## src/rtl/music_pkg.sv

```systemverilog
// Shared music constants: tone half-period table, rest threshold and the
// sequencer FSM state encoding.
package music_pkg;

  localparam int unsigned NUM_TONES = 8;
  localparam int unsigned REST_CODE = 8;

  // Half-periods in 100 MHz clock cycles, do..do'.
  localparam logic [31:0] HALF_PERIOD_TABLE [NUM_TONES] = '{
    32'd305810, 32'd272479, 32'd242718, 32'd229042,
    32'd204081, 32'd181818, 32'd161969, 32'd152905
  };

  typedef enum logic {
    ST_IDLE = 1'b0,
    ST_PLAY = 1'b1
  } state_t;

  function automatic logic [31:0] tone_half_period(input logic [2:0] code,
                                                   input int unsigned shift);
    logic [31:0] hp;
    hp = HALF_PERIOD_TABLE[code] >> shift;
    return (hp == 32'd0) ? 32'd1 : hp;
  endfunction

endpackage

```

## src/rtl/tone_gen.sv

```systemverilog
// Square-wave tone generator. Dropping enable clears the counter and phase, so
// the caller lowers it for one cycle to restart the wave at phase 0.
module tone_gen #(
  parameter int AUDIO_W = 12
) (
  input  logic               clock,
  input  logic               RST,
  input  logic [31:0]        half_period,
  input  logic               enable,
  input  logic [AUDIO_W-1:0] volume,
  output logic [AUDIO_W-1:0] sample
);

  logic [31:0]        cnt_q, cnt_n;
  logic               phase_q, phase_n;
  logic [AUDIO_W-1:0] sample_n;

  // NOTE: every signal gets a default at the top of always_comb so no path
  // leaves it unassigned, which would otherwise infer a latch.
  always_comb begin
    cnt_n   = '0;
    phase_n = 1'b0;
    if (enable) begin
      if (cnt_q + 32'd1 >= half_period) begin
        cnt_n   = '0;
        phase_n = ~phase_q;
      end else begin
        cnt_n   = cnt_q + 32'd1;
        phase_n = phase_q;
      end
    end
    sample_n = phase_n ? volume : '0;
  end

  // NOTE: sequential state uses non-blocking assignments so every register
  // samples pre-edge values, independent of statement order.
  always_ff @(posedge clock) begin
    if (RST) begin
      cnt_q   <= '0;
      phase_q <= 1'b0;
      sample  <= '0;
    end else begin
      cnt_q   <= cnt_n;
      phase_q <= phase_n;
      sample  <= sample_n;
    end
  end

endmodule

```

## src/rtl/note_sequencer.sv

```systemverilog
// Step sequencer: walks a flattened pattern of tone codes at a programmable
// tempo and drives a square-wave tone generator.
module note_sequencer
  import music_pkg::*;
#(
  parameter int NUM_STEPS = 32,
  parameter int CODE_W    = 4,
  parameter int AUDIO_W   = 12,
  parameter int HP_SHIFT  = 0
) (
  input  logic                         clock,
  input  logic                         RST,
  input  logic                         start,
  input  logic                         stop,
  input  logic                         loop_en,
  input  logic [NUM_STEPS*CODE_W-1:0]  pattern,
  input  logic [31:0]                  tempo_ticks,
  input  logic [AUDIO_W-1:0]           volume,
  output logic [AUDIO_W-1:0]           audio_out,
  output logic [$clog2(NUM_STEPS)-1:0] step_idx,
  output logic [NUM_STEPS-1:0]         step_onehot,
  output logic                         playing,
  output logic                         done
);

  localparam int IDX_W = $clog2(NUM_STEPS);

  state_t            state_q, state_n;
  logic [IDX_W-1:0]  idx_n, idx_load;
  logic [CODE_W-1:0] code_q, code_n;
  logic [CODE_W-1:0] step_codes [NUM_STEPS];
  logic [31:0]       tick_q, tick_n, last_tick_q, last_tick_n;
  logic [31:0]       half_period;
  logic              done_n, load, is_rest, tone_en;

  always_comb begin
    for (int s = 0; s < NUM_STEPS; s++) begin
      step_codes[s] = pattern[(NUM_STEPS-1-s)*CODE_W +: CODE_W];
    end
  end

  assign is_rest     = 32'(code_q) >= REST_CODE;
  assign half_period = tone_half_period(3'(code_q), HP_SHIFT);

  // Stop beats start; start in PLAY restarts at step 0.
  always_comb begin
    state_n     = state_q;
    idx_n       = step_idx;
    code_n      = code_q;
    last_tick_n = last_tick_q;
    tick_n      = '0;
    done_n      = 1'b0;
    load        = 1'b0;
    idx_load    = '0;
    if (stop) begin
      state_n = ST_IDLE;
    end else if (start) begin
      state_n = ST_PLAY;
      load    = 1'b1;
    end else if (state_q == ST_PLAY) begin
      if (tick_q == last_tick_q) begin
        if (step_idx == IDX_W'(NUM_STEPS-1)) begin
          if (loop_en) begin
            load = 1'b1;
          end else begin
            state_n = ST_IDLE;
            done_n  = 1'b1;
          end
        end else begin
          load     = 1'b1;
          idx_load = step_idx + IDX_W'(1);
        end
      end else begin
        tick_n = tick_q + 32'd1;
      end
    end
    if (load) begin
      idx_n       = idx_load;
      code_n      = step_codes[idx_load];
      last_tick_n = (tempo_ticks == 32'd0) ? 32'd0 : tempo_ticks - 32'd1;
    end
  end

  // The tone runs only while the same tone step continues into the next cycle.
  assign tone_en = (state_n == ST_PLAY) && !load && !is_rest;

  always_ff @(posedge clock) begin
    if (RST) begin
      state_q     <= ST_IDLE;
      step_idx    <= '0;
      code_q      <= '0;
      tick_q      <= '0;
      last_tick_q <= '0;
      done        <= 1'b0;
    end else begin
      state_q     <= state_n;
      step_idx    <= idx_n;
      code_q      <= code_n;
      tick_q      <= tick_n;
      last_tick_q <= last_tick_n;
      done        <= done_n;
    end
  end

  assign playing = (state_q == ST_PLAY);

  always_comb begin
    for (int s = 0; s < NUM_STEPS; s++) begin
      step_onehot[NUM_STEPS-1-s] = playing && (step_idx == IDX_W'(s));
    end
  end

  tone_gen #(.AUDIO_W(AUDIO_W)) u_tone_gen (
    .clock       (clock),
    .RST         (RST),
    .half_period (half_period),
    .enable      (tone_en),
    .volume      (volume),
    .sample      (audio_out)
  );

endmodule

```

## config.mk

```make
export PLATFORM = asap7
export DESIGN_NAME = note_sequencer
export DESIGN_NICKNAME = d
export VERILOG_FILES = /design/src/rtl/music_pkg.sv /design/src/rtl/tone_gen.sv /design/src/rtl/note_sequencer.sv
export SDC_FILE = /design/constraint.sdc
export NUM_CORES = 1
export LEC_CHECK = 0
export ABC_AREA = 1
export ABC_CLOCK_PERIOD_IN_PS = 1090
export BUFFER_PORTS_ARGS = -buffer_cell BUFx2_ASAP7_75t_R
export CORE_AREA = 2.5 2.5 24.9 20.6
export CORNER = BC
export CTS_CLUSTER_SIZE = 28
export DETAILED_ROUTE_END_ITERATION = 10
export DIE_AREA = 0 0 27.4 23.1
export PLACE_DENSITY = 0.67
export SETUP_SLACK_MARGIN = 20.0
export SLEW_MARGIN = 10
export SYNTH_ARGS = -nofsm -noshare
export SYNTH_HDL_FRONTEND = slang
export SYNTH_HIERARCHICAL = 1
export SYNTH_MINIMUM_KEEP_SIZE = 0
export SYNTH_SLANG_ARGS = --single-unit
```

## constraint.sdc

```tcl
# times in ps, capacitances in fF
create_clock -name clock -period 1090 [get_ports clock]
set_clock_uncertainty 10 [all_clocks]
set_input_delay 54.5 -clock clock [delete_from_list [all_inputs] [get_ports clock]]
set_output_delay 54.5 -clock clock [all_outputs]
set_load 1 [all_outputs]
```

# Word-level counts from Yosys, hierarchy flattened
# Memory sizes are Yosys's and may differ from the RTL's.
# Cells that the tools add are included.
# totals
reg_bits	120
rom_bits	256
inputBits	177
output_inout_bits	51
wordCells	126
n_memories	1
# op_classes
add_sub_neg	4
magnitude_cmp	4
eq_ne	32
n_mux	25
bitwise	8
n_reduce_logical	43
# mem_list
name	words	width	read_ports	rd_clocked_by_memory_dff	wr	line	rtl
(name not given)	8	32	1	0	0	music_pkg.sv:22	hp = HALF_PERIOD_TABLE[code] >> shift;
# op_table
cell	n
$mux 32	4
$eq 5x5->1 const B	16
$add 32x1->32 const B	2
$logic_not 32->1	2
$eq 5x4->1 const B	8
$logic_and 1x1->1	34
$eq 32x32->1	1
$ge 32x32->1	1
$sub 32x1->32 const B	1
$mux 5	5
$bmux 4 s5	1
$eq 5x3->1 const B	4
$mux 1	13
$eq 5x2->1 const B	2
$ge 4x4->1 const B	2
$mux 4	2
$ge 6x6->1 const B	1
$not 1->1	6
$not 5->6	1
$reduce_or 6->1	1
$add 5x1->5 const B	1
$eq 5x1->1 const B	1
$logic_not 5->1	1
$reduce_or 5->1	1
4 further kinds	5

# Longest topological paths before layout
# Gate-level depths: netlist (run 1).
# logic_depth
depth_word	12
depth_mapped	18
depth_no_buf	17

# Hierarchy
# The synthesis (run 1) kept the hierarchy.
# by_module_without_submodules
module	instances	cells_per_inst	area_per_inst_um2	seq_area_each_um2
note_sequencer	1	938	104.772	21.870
tone_gen	1	448	53.363	13.122

# Worst setup path before layout (run 1)
# No wires, ideal clock.
# synth_timing
path_type	register to register
start	register u_tone_gen.cnt_q[0]
end	register u_tone_gen.cnt_q[10]
setup_time_ps	15.3
arrival_ps	329.9
required_ps	1064.7
setup_slack_ps	734.8
path_stages_with_launch	18
n_path_buf	1
period_less_slack_ps	355.2
cell_sequence	DFFHQNx1 > NOR2x2 > NAND2x2 > NOR2x2 > NAND2x2 > NOR2x2 > NAND3x1 > NOR2x1 > OAI21x1 > AOI21x1 > NAND2x1 > NOR2x2 > NAND2x1 > NOR2x2 > NOR2x2 > NAND2x2 > BUFx12f > NOR2x2
# synth_via
elab_chain_len	3
# synth_rtl
element	line	rtl
start, declared	tone_gen.sv:14	logic [31:0] cnt_q, cnt_n;
start signal, assigned	tone_gen.sv:43	cnt_q <= cnt_n;
$add 32x1->32 (*)	tone_gen.sv:24, tone_gen.sv:28	
$ge 32x32->1	tone_gen.sv:24	if (cnt_q + 32'd1 >= half_period) begin
$reduce_or 3->1 (no line)	--	
# Mark *: on every way between the ends. The rest lies on a longest branch, timed or not.
# A chain may end at the register's enable or synchronous reset.

# Worst setup path after layout (run 1)
# layout_timing
start	register step_idx[3]
end	register u_tone_gen.cnt_q[0]
# layout_via
elab_chain_len	11
# layout_rtl
element	line	rtl
start, declared	note_sequencer.sv:20	output logic [$clog2(NUM_STEPS)-1:0] step_idx,
start signal, assigned	note_sequencer.sv:97	step_idx <= idx_n;
$eq 5x5->1 (*)	note_sequencer.sv:62	if (step_idx == IDX_W'(NUM_STEPS-1)) begin
$mux 1 (*)	note_sequencer.sv:62	
$mux 1	note_sequencer.sv:61	if (tick_q == last_tick_q) begin
$mux 1	note_sequencer.sv:60	end else if (state_q == ST_PLAY) begin
$mux 1	note_sequencer.sv:57	end else if (start) begin
$mux 1	note_sequencer.sv:55	if (stop) begin
$logic_not 1->1	note_sequencer.sv:85	assign tone_en = (state_n == ST_PLAY) && !load && !is_rest;
$logic_and 1x1->1 (*) (2 in a row)	note_sequencer.sv:85	
named net tone_en	note_sequencer.sv:34	logic done_n, load, is_rest, tone_en;
$not 1->1 (no line) (*)	--	
$reduce_or 3->1 (no line) (*)	--	
# Mark *: on every way through the listed nets, which the timed path passes. The rest lies on a longest branch.

==> impl_metrics.env, run 1 <==
export IMPL_drt_wl_total_um=3720
export IMPL_worstHoldPathType="in2reg"
export IMPL_place_area_um2=175
export IMPL_p_leak_nw=114
export IMPL_synth_top_area_frac=0.221
export IMPL_critPathArrivalTime_ps=561
export IMPL_ys_async_sr_fraction=0
export IMPL_dr_pass1_iters=3
export IMPL_core_area_um2=398
export IMPL_p_sw_w=0.000132
export IMPL_cts_root_buf="BUFx8"
export IMPL_insertion_delay_ps=59
export IMPL_cts_setup_buffers=0
export IMPL_ir_drop_mv=1.80
export IMPL_slew_violations=0
export IMPL_cp_start_kind="flip-flop"
export IMPL_grt_pass1_wl_um=5730
export IMPL_yosys_area_top_type="DFFHQNx1"
export IMPL_yosysUniqueCellTypes=38
export IMPL_yosysWarnings=33
export IMPL_place_inst=1723
export IMPL_intPower_w=0.000428
export IMPL_tns_ps=0
export IMPL_synthTopCellsByCount="208 x INVx1, 189 x NOR2x1, 187 x NAND2x1"
export IMPL_cts_tree="built"
export IMPL_cts_hold_buf=5
export IMPL_via_per_inst=6.66
export IMPL_combinationalPowerShare=0.132
export IMPL_setup_slack_ps=565
export IMPL_preCtsSetupSlack_ps=570
export IMPL_fill_cells=2101
export IMPL_die_area_um2=633
export IMPL_clkPwrFrac=0.560
export IMPL_cts_max_path_buffers=2
export IMPL_cts_made_buffers=17
export IMPL_period_share=0.482
export IMPL_r2r_cells=11
export IMPL_drc=0
export IMPL_worstPathRequired_ps=1126
export IMPL_die_height_um=23.1
export IMPL_start_util=0.397
export IMPL_crit_slowest_cell="DFFHQNx1"
export IMPL_layout_nets=1794
export IMPL_seq_power_share=0.309
export IMPL_wl_per_cell_um=2.11
export IMPL_grt_setup_unrepaired="false"
export IMPL_synthTopCellsByArea="DFFHQNx1 22%, NOR2x1 10%, NAND2x1 10%"
export IMPL_worst_setup_path_type="reg2reg"
export IMPL_worstHoldPathCells=3
export IMPL_htreeDepth=4
export IMPL_power_density_mw_per_mm2=3040
export IMPL_regArea_um2=35.0
export IMPL_row_count=66
export IMPL_final_cells=1762
export IMPL_multiInputGateArea_um2=109
export IMPL_cts_sink_count=120
export IMPL_p_sw_frac=0.236
export IMPL_grt_ovfl_total=0
export IMPL_fin_area_um2=185
export IMPL_grt_pass1_vias=11300
export IMPL_tightest_slew_ps=246
export IMPL_slew_headroom=0.232
export IMPL_ys_seq_elements=120
export IMPL_synth_area_um2=158
export IMPL_hpwlAfterDp_um=3110
export IMPL_min_period_ps=525
export IMPL_r2r_setup_slack_ps=565
export IMPL_via_count=11700
export IMPL_num_antenna_cells=0
export IMPL_critical_path_max_stage_delay_ps=68
export IMPL_drt_iter0_drc=232
export IMPL_gp_congestion=0.551
export IMPL_post_synth_top_count_cell="INVx1"
export IMPL_finalSetupViolCount=0
export IMPL_hold_violations=0
export IMPL_synthCells=1386
export IMPL_endpoint_kind="flip-flop"
export IMPL_syn2layout_area_growth_pct=16.8
export IMPL_timing_fmax_mhz=1900
export IMPL_io_buffers=227
export IMPL_grt_use_total=0.0700
export IMPL_clk_pin_slew_ps=11
export IMPL_pin_count=228
export IMPL_drive_gt1_frac=0.301
export IMPL_path_cells="INVx1 > AND3x1 > AND3x1 > OR4x1 > OAI21x1 > INVx1 > AND3x1 > INVx1 > NOR2x1 > NAND2x2 > NOR2x1"
export IMPL_die_w_um=27.4
export IMPL_avgSynthCellArea_um2=0.114
export IMPL_synth_flop_cell="DFFHQNx1"
export IMPL_ant_nets=0
export IMPL_status="finished clean"
export IMPL_synth_seq_area_share=0.221
export IMPL_cts_resized=0
export IMPL_cap_violations=0
export IMPL_cp_max_fo=41
export IMPL_grt_max_degree=55
power groups by stage:
stage                     Sequential, W  Combinational, W  Clock [W]
after CTS                      0.000173         0.0000739   0.000316
after global placement         0.000178         0.0000728          0
final                          0.000173         0.0000739   0.000314
after detailed placement       0.000178         0.0000733          0
after floorplan                0.000177         0.0000541          0
after global routing           0.000173         0.0000776   0.000321
path summary, 6_finish.rpt:
check                    from                    to
hold reg to reg    tick_q[30]            tick_q[30]
hold / removal      volume[8]  u_tone_gen/sample[8]
setup / recovery  step_idx[3]   u_tone_gen/cnt_q[0]
setup reg to reg  step_idx[3]   u_tone_gen/cnt_q[0]
cells in the final DEF, fill, tap and decap left out, drive strengths merged:
master and n:
NAND2 194, AND4 15, AND5 25, NOR3 22, AOI21 85, BUF 262, AOI211 25, DFFHQN 120
AOI221 1, OA21 16, NAND3 29, AO22 1, INV 217, MAJ 6, XNOR2 43, XOR2 30
OAI21 101, OR2 44, AND3 54, TIELO 29, OA211 3, AND2 41, AO21 36, OR4 6
NOR2 224, OA22 1
layout make-up:
type	instances	share of cell area
clock buffers	25	0.0444
clock inverters	7	0.00355
inverters	210	0.0499
multi-input cells	1002	0.591
flip-flops and latches	120	0.189
well taps	132	0.0208
tie cells	29	0.00687
repair buffers	237	0.0938
metal layers:
layer | routed length (um) | track usage
M7 | 0 | 0
M6 | 0 | 0
M5 | 377 | 0.0435
M4 | 305 | 0.0242
M3 | 1660 | 0.130
M2 | 1370 | 0.146
sequential cells by signal, indices dropped and copies added (netlist names), 4 cells and up:
signal	cells
code_q	4
tick_q	32
last_tick_q	32
u_tone_gen/cnt_q	32
step_idx	5
u_tone_gen/sample	12
worst max-delay path, delay by kind of cell, from the launching register on:
family | cells | cell delay [ps]
simple gates | 7 | 213
flops | 1 | 68
buf+inv | 3 | 127
compound gates | 1 | 64
through the flow:
step	hold slack, ps	util	power [W]
2_1_floorplan	31.0	-	0.000231
3_3_place_gp	32.2	0.440	0.000250
3_5_place_dp	33.4	0.440	0.000251
4_1_cts	0.131	0.463	0.000563
5_1_grt	0.0926	0.464	0.000572
6_report	1.83	0.464	0.000561
cells by family after synthesis:
group / count (synthesis) / synth area share
compound gates: 269 / 0.200
xor+xnor: 73 / 0.0751
fa+ha+maj: 6 / 0.00498
buf+inv: 263 / 0.0880
flops: 120 / 0.221
other cells: 1 / 0.000277
simple gates: 654 / 0.410
Power figures use the tool's default switching activity.
==> inputs of run 2 (changes only) <==
ABC_CLOCK_PERIOD_IN_PS = 550   (was 1090)
clock period = 550 ps   (was 1090 ps; I/O delays follow)
==> impl_metrics.env, run 2 (synthesis gave the netlist of run 1 again) <==
export IMPL_finalSetupViolCount=0
export IMPL_core_area_um2=398
export IMPL_r2r_setup_slack_ps=108
export IMPL_critPathArrivalTime_ps=480
export IMPL_drive_gt1_frac=0.340
export IMPL_hpwlAfterDp_um=3100
export IMPL_pin_count=228
export IMPL_gp_congestion=0.574
export IMPL_grt_pass1_vias=11700
export IMPL_tns_ps=0
export IMPL_die_area_um2=633
export IMPL_worstHoldStart="pattern[92]"
export IMPL_cts_made_buffers=17
export IMPL_critPathBufInv=3
export IMPL_worstPathRequired_ps=588
export IMPL_row_count=66
export IMPL_final_cell_mix="326 x BUFx2, 208 x INVx1, 189 x NOR2x1"
export IMPL_violations="hold timing"
export IMPL_cts_sink_count=120
export IMPL_cpLargestDelayFamily="simple AND/OR/NAND/NOR gates"
export IMPL_rr_startpoint="step_idx[3]"
export IMPL_final_common_cell="BUFx2"
export IMPL_r2r_cells=11
export IMPL_timing_fmax_mhz=2260
export IMPL_drt_wl_total_um=3760
export IMPL_grt_max_degree=41
export IMPL_cap_violations=0
export IMPL_reg_top3="last_tick_q: 32 flops, tick_q: 32 flops, u_tone_gen/cnt_q: 32 flops"
export IMPL_grt_setup_unrepaired="false"
export IMPL_slew_headroom=0.318
export IMPL_insertion_delay_ps=65
export IMPL_final_cells=1858
export IMPL_htreeDepth=4
export IMPL_r2r_end="u_tone_gen/cnt_q[18]"
export IMPL_cts_max_path_buffers=2
export IMPL_critical_path_max_stage_delay_ps=92
export IMPL_p_leak_nw=118
export IMPL_cts_resized=0
export IMPL_endpoint_kind="flip-flop"
export IMPL_io_buffers=227
export IMPL_layout_nets=1890
export IMPL_hold_ws_ps=-1.71
export IMPL_syn2layout_area_growth_pct=21.0
export IMPL_fin_util=0.480
export IMPL_path_cells="INVx1 > AND3x1 > AND3x1 > OR4x1 > OAI21x1 > INVx1 > AND3x1 > INVx1 > NOR2x1 > NAND2x2 > NOR2x2"
export IMPL_min_to="code_q[0]"
export IMPL_grt_ovfl_total=0
export IMPL_drt_iter0_drc=223
export IMPL_min_period_ps=442
export IMPL_via_per_inst=6.53
export IMPL_cts_tree="built"
export IMPL_dr_pass1_iters=3
export IMPL_status="complete, but fails checks"
export IMPL_cts_root_buf="BUFx8"
export IMPL_drc=0
export IMPL_cp_start_kind="flip-flop"
export IMPL_place_inst=1728
export IMPL_start_util=0.397
export IMPL_worstHoldPathCells=7
export IMPL_slew_violations=0
export IMPL_num_antenna_cells=0
export IMPL_clk_pin_slew_ps=11
export IMPL_worstHoldPathType="in2reg"
export IMPL_cp_max_fo=28
export IMPL_grt_pass1_wl_um=5850
export IMPL_ir_drop_mv=3.52
export IMPL_ant_nets=0
export IMPL_cts_setup_buffers=0
export IMPL_wl_per_cell_um=2.02
export IMPL_tightest_slew_ps=218
export IMPL_worst_setup_path_type="reg2reg"
export IMPL_grt_use_total=0.0715
export IMPL_hold_violations=1
export IMPL_fill_cells=2078
export IMPL_crit_slowest_cell="NAND2x2"
export IMPL_die_height_um=23.1
export IMPL_period_share=0.803
export IMPL_die_w_um=27.4
export IMPL_via_count=12100
export IMPL_power_density_mw_per_mm2=5700
-- run 2: cell count changes in the layout (fill, tap and decap cells not counted) --
cell,change
BUFx2,+92
BUFx3,+4
INVx5,-3
BUFx24,-2
BUFx4f,+2
BUFx12,+1
BUFx12f,+1
INVx3,+1
-- run 2: tightest hold or removal path: cells and delay by family --
kind	cells	cell delay, ps
buffers and inverters	1	11
AO/OA/AOI/OAI	5	38
AND/OR/NAND/NOR	1	7
-- run 2: layout make-up --
cell class	count	area [um2]	area share
Multi-Input combinational cell	1002	109	0.571
Inverter	210	9.21	0.0482
Tap cell	132	3.85	0.0201
Clock inverter	5	0.423	0.00221
Clock buffer	27	7.86	0.0411
Sequential cell	120	35.0	0.183
Timing Repair Buffer	333	24.6	0.128
Tie cell	29	1.27	0.00663
-- run 2: how the worst max path moves through the flow --
stage | slack [ps] | depth (start not counted) | to | startpoint
finish | 108 | 11 | u_tone_gen/cnt_q[18] | step_idx[3]
global route | 94 | 11 | u_tone_gen/cnt_q[18] | step_idx[3]
global placement | 125 | 11 | u_tone_gen/cnt_q[26] | step_idx[3]
detailed placement | 117 | 11 | u_tone_gen/cnt_q[26] | step_idx[3]
CTS | 116 | 11 | u_tone_gen/cnt_q[26] | step_idx[3]
floorplan | 195 | 17 | u_tone_gen/cnt_q[10] | u_tone_gen/cnt_q[0]
-- run 2: metal layers --
metal | GRT usage | share of wire | wire length [um]
M2 | 0.150 | 0.37 | 1390
M4 | 0.0252 | 0.081 | 306
M7 | 0 | 0 | 0
M5 | 0.0466 | 0.11 | 408
M6 | 0 | 0 | 0
M3 | 0.130 | 0.44 | 1660
-- run 2: metrics by stage --
stage / hold slack (ps) / total power (W) / worst slack (ps) / instance area [um2]
after floorplan: 22.0 / 0.000458 / 195 / 159
after global placement: 33.4 / 0.000497 / 125 / 176
after detailed placement: 33.7 / 0.000499 / 117 / 176
after CTS: 0.0377 / 0.00109 / 116 / 191
after global routing: -0.160 / 0.00112 / 93.5 / 191
final: -1.71 / 0.00109 / 108 / 191
-- run 2: repair_timing --
action / CTS / global route
endpoints found under the setup margin: 0 / 0
endpoints found under the hold margin: 44 / 2
hold buffers: 92 / 6
-- run 2: power breakdown --
group	leakage [nW]	switching (W)	internal [W]	total, W
Sequential	19.7	0.00000526	0.000338	0.000343
Combinational	90.5	0.0000820	0.0000798	0.000162
Clock	8.18	0.000171	0.000415	0.000586
==> inputs of run 3 (changes only) <==
ABC_CLOCK_PERIOD_IN_PS = 375   (was 550)
PLACE_DENSITY = 0.69   (was 0.67)
clock period = 375 ps   (was 550 ps; I/O delays follow)
==> impl_metrics.env, run 3 (synthesis gave the netlist of run 1 again) <==
export IMPL_wl_per_cell_um=2.04
export IMPL_setup_slack_ps=27.5
export IMPL_cts_sink_count=120
export IMPL_seq_power_share=0.304
export IMPL_die_area_um2=633
export IMPL_wl_m4_um=297
export IMPL_grt_pass1_vias=12300
export IMPL_fill_cells=2043
export IMPL_ant_nets=0
export IMPL_hpwlAfterDp_um=3150
export IMPL_gp_congestion=0.571
export IMPL_combinationalPowerShare=0.155
export IMPL_rr_startpoint="u_tone_gen/cnt_q[6]"
export IMPL_worstPathRequired_ps=411
export IMPL_min_to="last_tick_q[15]"
export IMPL_drive_gt1_frac=0.389
export IMPL_critical_path_max_stage_delay_ps=40
export IMPL_tightest_slew_ps=160
export IMPL_grt_use_total=0.0755
export IMPL_dr_pass1_iters=4
export IMPL_io_buffers=227
export IMPL_start_util=0.397
export IMPL_clkPwrFrac=0.540
export IMPL_row_count=66
export IMPL_core_area_um2=398
export IMPL_via_per_inst=6.46
export IMPL_cp_max_fo=8
export IMPL_p_sw_w=0.000399
export IMPL_htreeDepth=4
export IMPL_r2r_cells=16
export IMPL_slew_headroom=0.499
export IMPL_critPathArrivalTime_ps=383
export IMPL_p_leak_nw=133
export IMPL_cts_made_buffers=17
export IMPL_grt_ovfl_total=0
export IMPL_final_cell_mix="380 x BUFx2, 208 x INVx1, 188 x NOR2x1"
export IMPL_path_cells="BUFx3 > INVx1 > AND4x1 > NAND3x1 > OAI21x1 > NAND2x1 > NOR2x1 > NOR2x1 > NAND2x1 > NOR2x1 > NAND2x1 > NOR2x2 > NOR2x2 > NAND2x2 > BUFx6f > NOR3x1"
export IMPL_reg_top3="last_tick_q: 32 flops, tick_q: 32 flops, u_tone_gen/cnt_q: 32 flops"
export IMPL_wl_m3_um=1910
export IMPL_drt_iter0_drc=168
export IMPL_cts_root_buf="BUFx8"
export IMPL_m2_length_um=1450
export IMPL_hold_violations=0
export IMPL_final_common_cell="BUFx2"
export IMPL_preCtsSetupSlack_ps=2.30
export IMPL_num_antenna_cells=0
export IMPL_period_share=0.927
export IMPL_via_count=12800
export IMPL_fin_util=0.509
export IMPL_clk_pin_slew_ps=10
export IMPL_status="finished clean"
export IMPL_drt_wl_total_um=4020
export IMPL_grt_max_degree=41
export IMPL_crit_path_start="u_tone_gen/cnt_q[6]"
export IMPL_crit_slowest_cell="DFFHQNx1"
export IMPL_r2r_end="u_tone_gen/cnt_q[26]"
export IMPL_cts_max_path_buffers=2
export IMPL_min_period_ps=347
export IMPL_cap_violations=0
export IMPL_ir_drop_mv=5.21
export IMPL_p_sw_frac=0.241
export IMPL_syn2layout_area_growth_pct=28.1
export IMPL_grt_pass1_wl_um=6180
export IMPL_endpoint_kind="flip-flop"
export IMPL_slew_violations=0
export IMPL_worstHoldStart="tempo_ticks[15]"
export IMPL_timing_fmax_mhz=2880
export IMPL_worstHoldPathType="in2reg"
export IMPL_cp_start_kind="flip-flop"
export IMPL_grt_setup_unrepaired="true"
export IMPL_cts_tree="built"
export IMPL_finalSetupViolCount=0
export IMPL_worst_setup_path_type="reg2reg"
export IMPL_drc=0
export IMPL_layout_nets=2007
export IMPL_intPower_w=0.00125
export IMPL_worstHoldPathCells=6
export IMPL_die_w_um=27.4
export IMPL_power_density_mw_per_mm2=8150
export IMPL_insertion_delay_ps=61
export IMPL_pin_count=228
export IMPL_tns_ps=0
export IMPL_r2r_setup_slack_ps=28
export IMPL_die_height_um=23.1
-- run 3: cell types whose count changed in the layout (fill, tap and decap cells not counted), sizes merged --
cell,change
BUF,+116
CKINVDC,+1
-- run 3: timing repair --
item / CTS / global route
cloned: 0 / 1
pin swaps: 2 / 18
endpoints found under the setup margin: 37 / 47
gates resized for setup: 1 / 21
hold endpoints to repair: 58 / 1
setup buffers: 7 / 24
hold buffers: 152 / 1
-- run 3: power groups by stage --
| stage | Clock, W | Sequential [W] | Combinational [W] |
|---|---|---|---|
| detailed placement | 0 | 0.000516 | 0.000216 |
| global placement | 0 | 0.000516 | 0.000214 |
| CTS | 0.000898 | 0.000503 | 0.000249 |
| floorplan | 0 | 0.000514 | 0.000157 |
| finish | 0.000892 | 0.000503 | 0.000257 |
| global route | 0.000916 | 0.000502 | 0.000269 |
-- run 3: area by class of cell --
type	count	area, um2	area share
multi-input cells	1002	110	0.541
flip-flops and latches	120	35.1	0.173
repair buffers	450	34.7	0.171
inverters	210	9.21	0.0455
clock buffers	26	7.99	0.0394
well taps	132	3.85	0.0190
tie cells	29	1.27	0.00626
clock inverters	6	0.846	0.00417
-- run 3: worst max-delay path by stage --
| stage | to | slack, ps | depth (start not counted) |
|---|---|---|---|
| after floorplan | u_tone_gen/cnt_q[10] | 20 | 17 |
| after global placement | u_tone_gen/cnt_q[13] | 8 | 17 |
| after detailed placement | u_tone_gen/cnt_q[12] | 2 | 17 |
| after CTS | code_q[1] | 22 | 17 |
| after global routing | u_tone_gen/cnt_q[2] | 15 | 17 |
| final | u_tone_gen/cnt_q[26] | 28 | 16 |
-- run 3: worst max-delay path, delay by kind of cell (launching register included) --
kind,cells,cell delay [ps]
compound gates,1,22
buf+inv,3,48
flops,1,40
simple gates,12,208
-- run 3: per-layer routing --
metal	global-route usage	part of all wire	vias to the layer above
M1	-	-	5266
M2	0.154	0.36	6688
M3	0.148	0.48	593
M4	0.0256	0.074	214
M5	0.0417	0.091	0
M6	0	0	0
M7	0	0	-
-- run 3: metrics by stage --
step	power (W)	hold WS, ps	instances	cell area [um2]
after floorplan	0.000671	13.2	1414	159
after global placement	0.000730	25.8	1758	179
after detailed placement	0.000732	26.4	1758	179
after CTS	0.00165	0.177	1949	200
after global routing	0.00169	2.29	1975	203
final	0.00165	3.64	1975	203
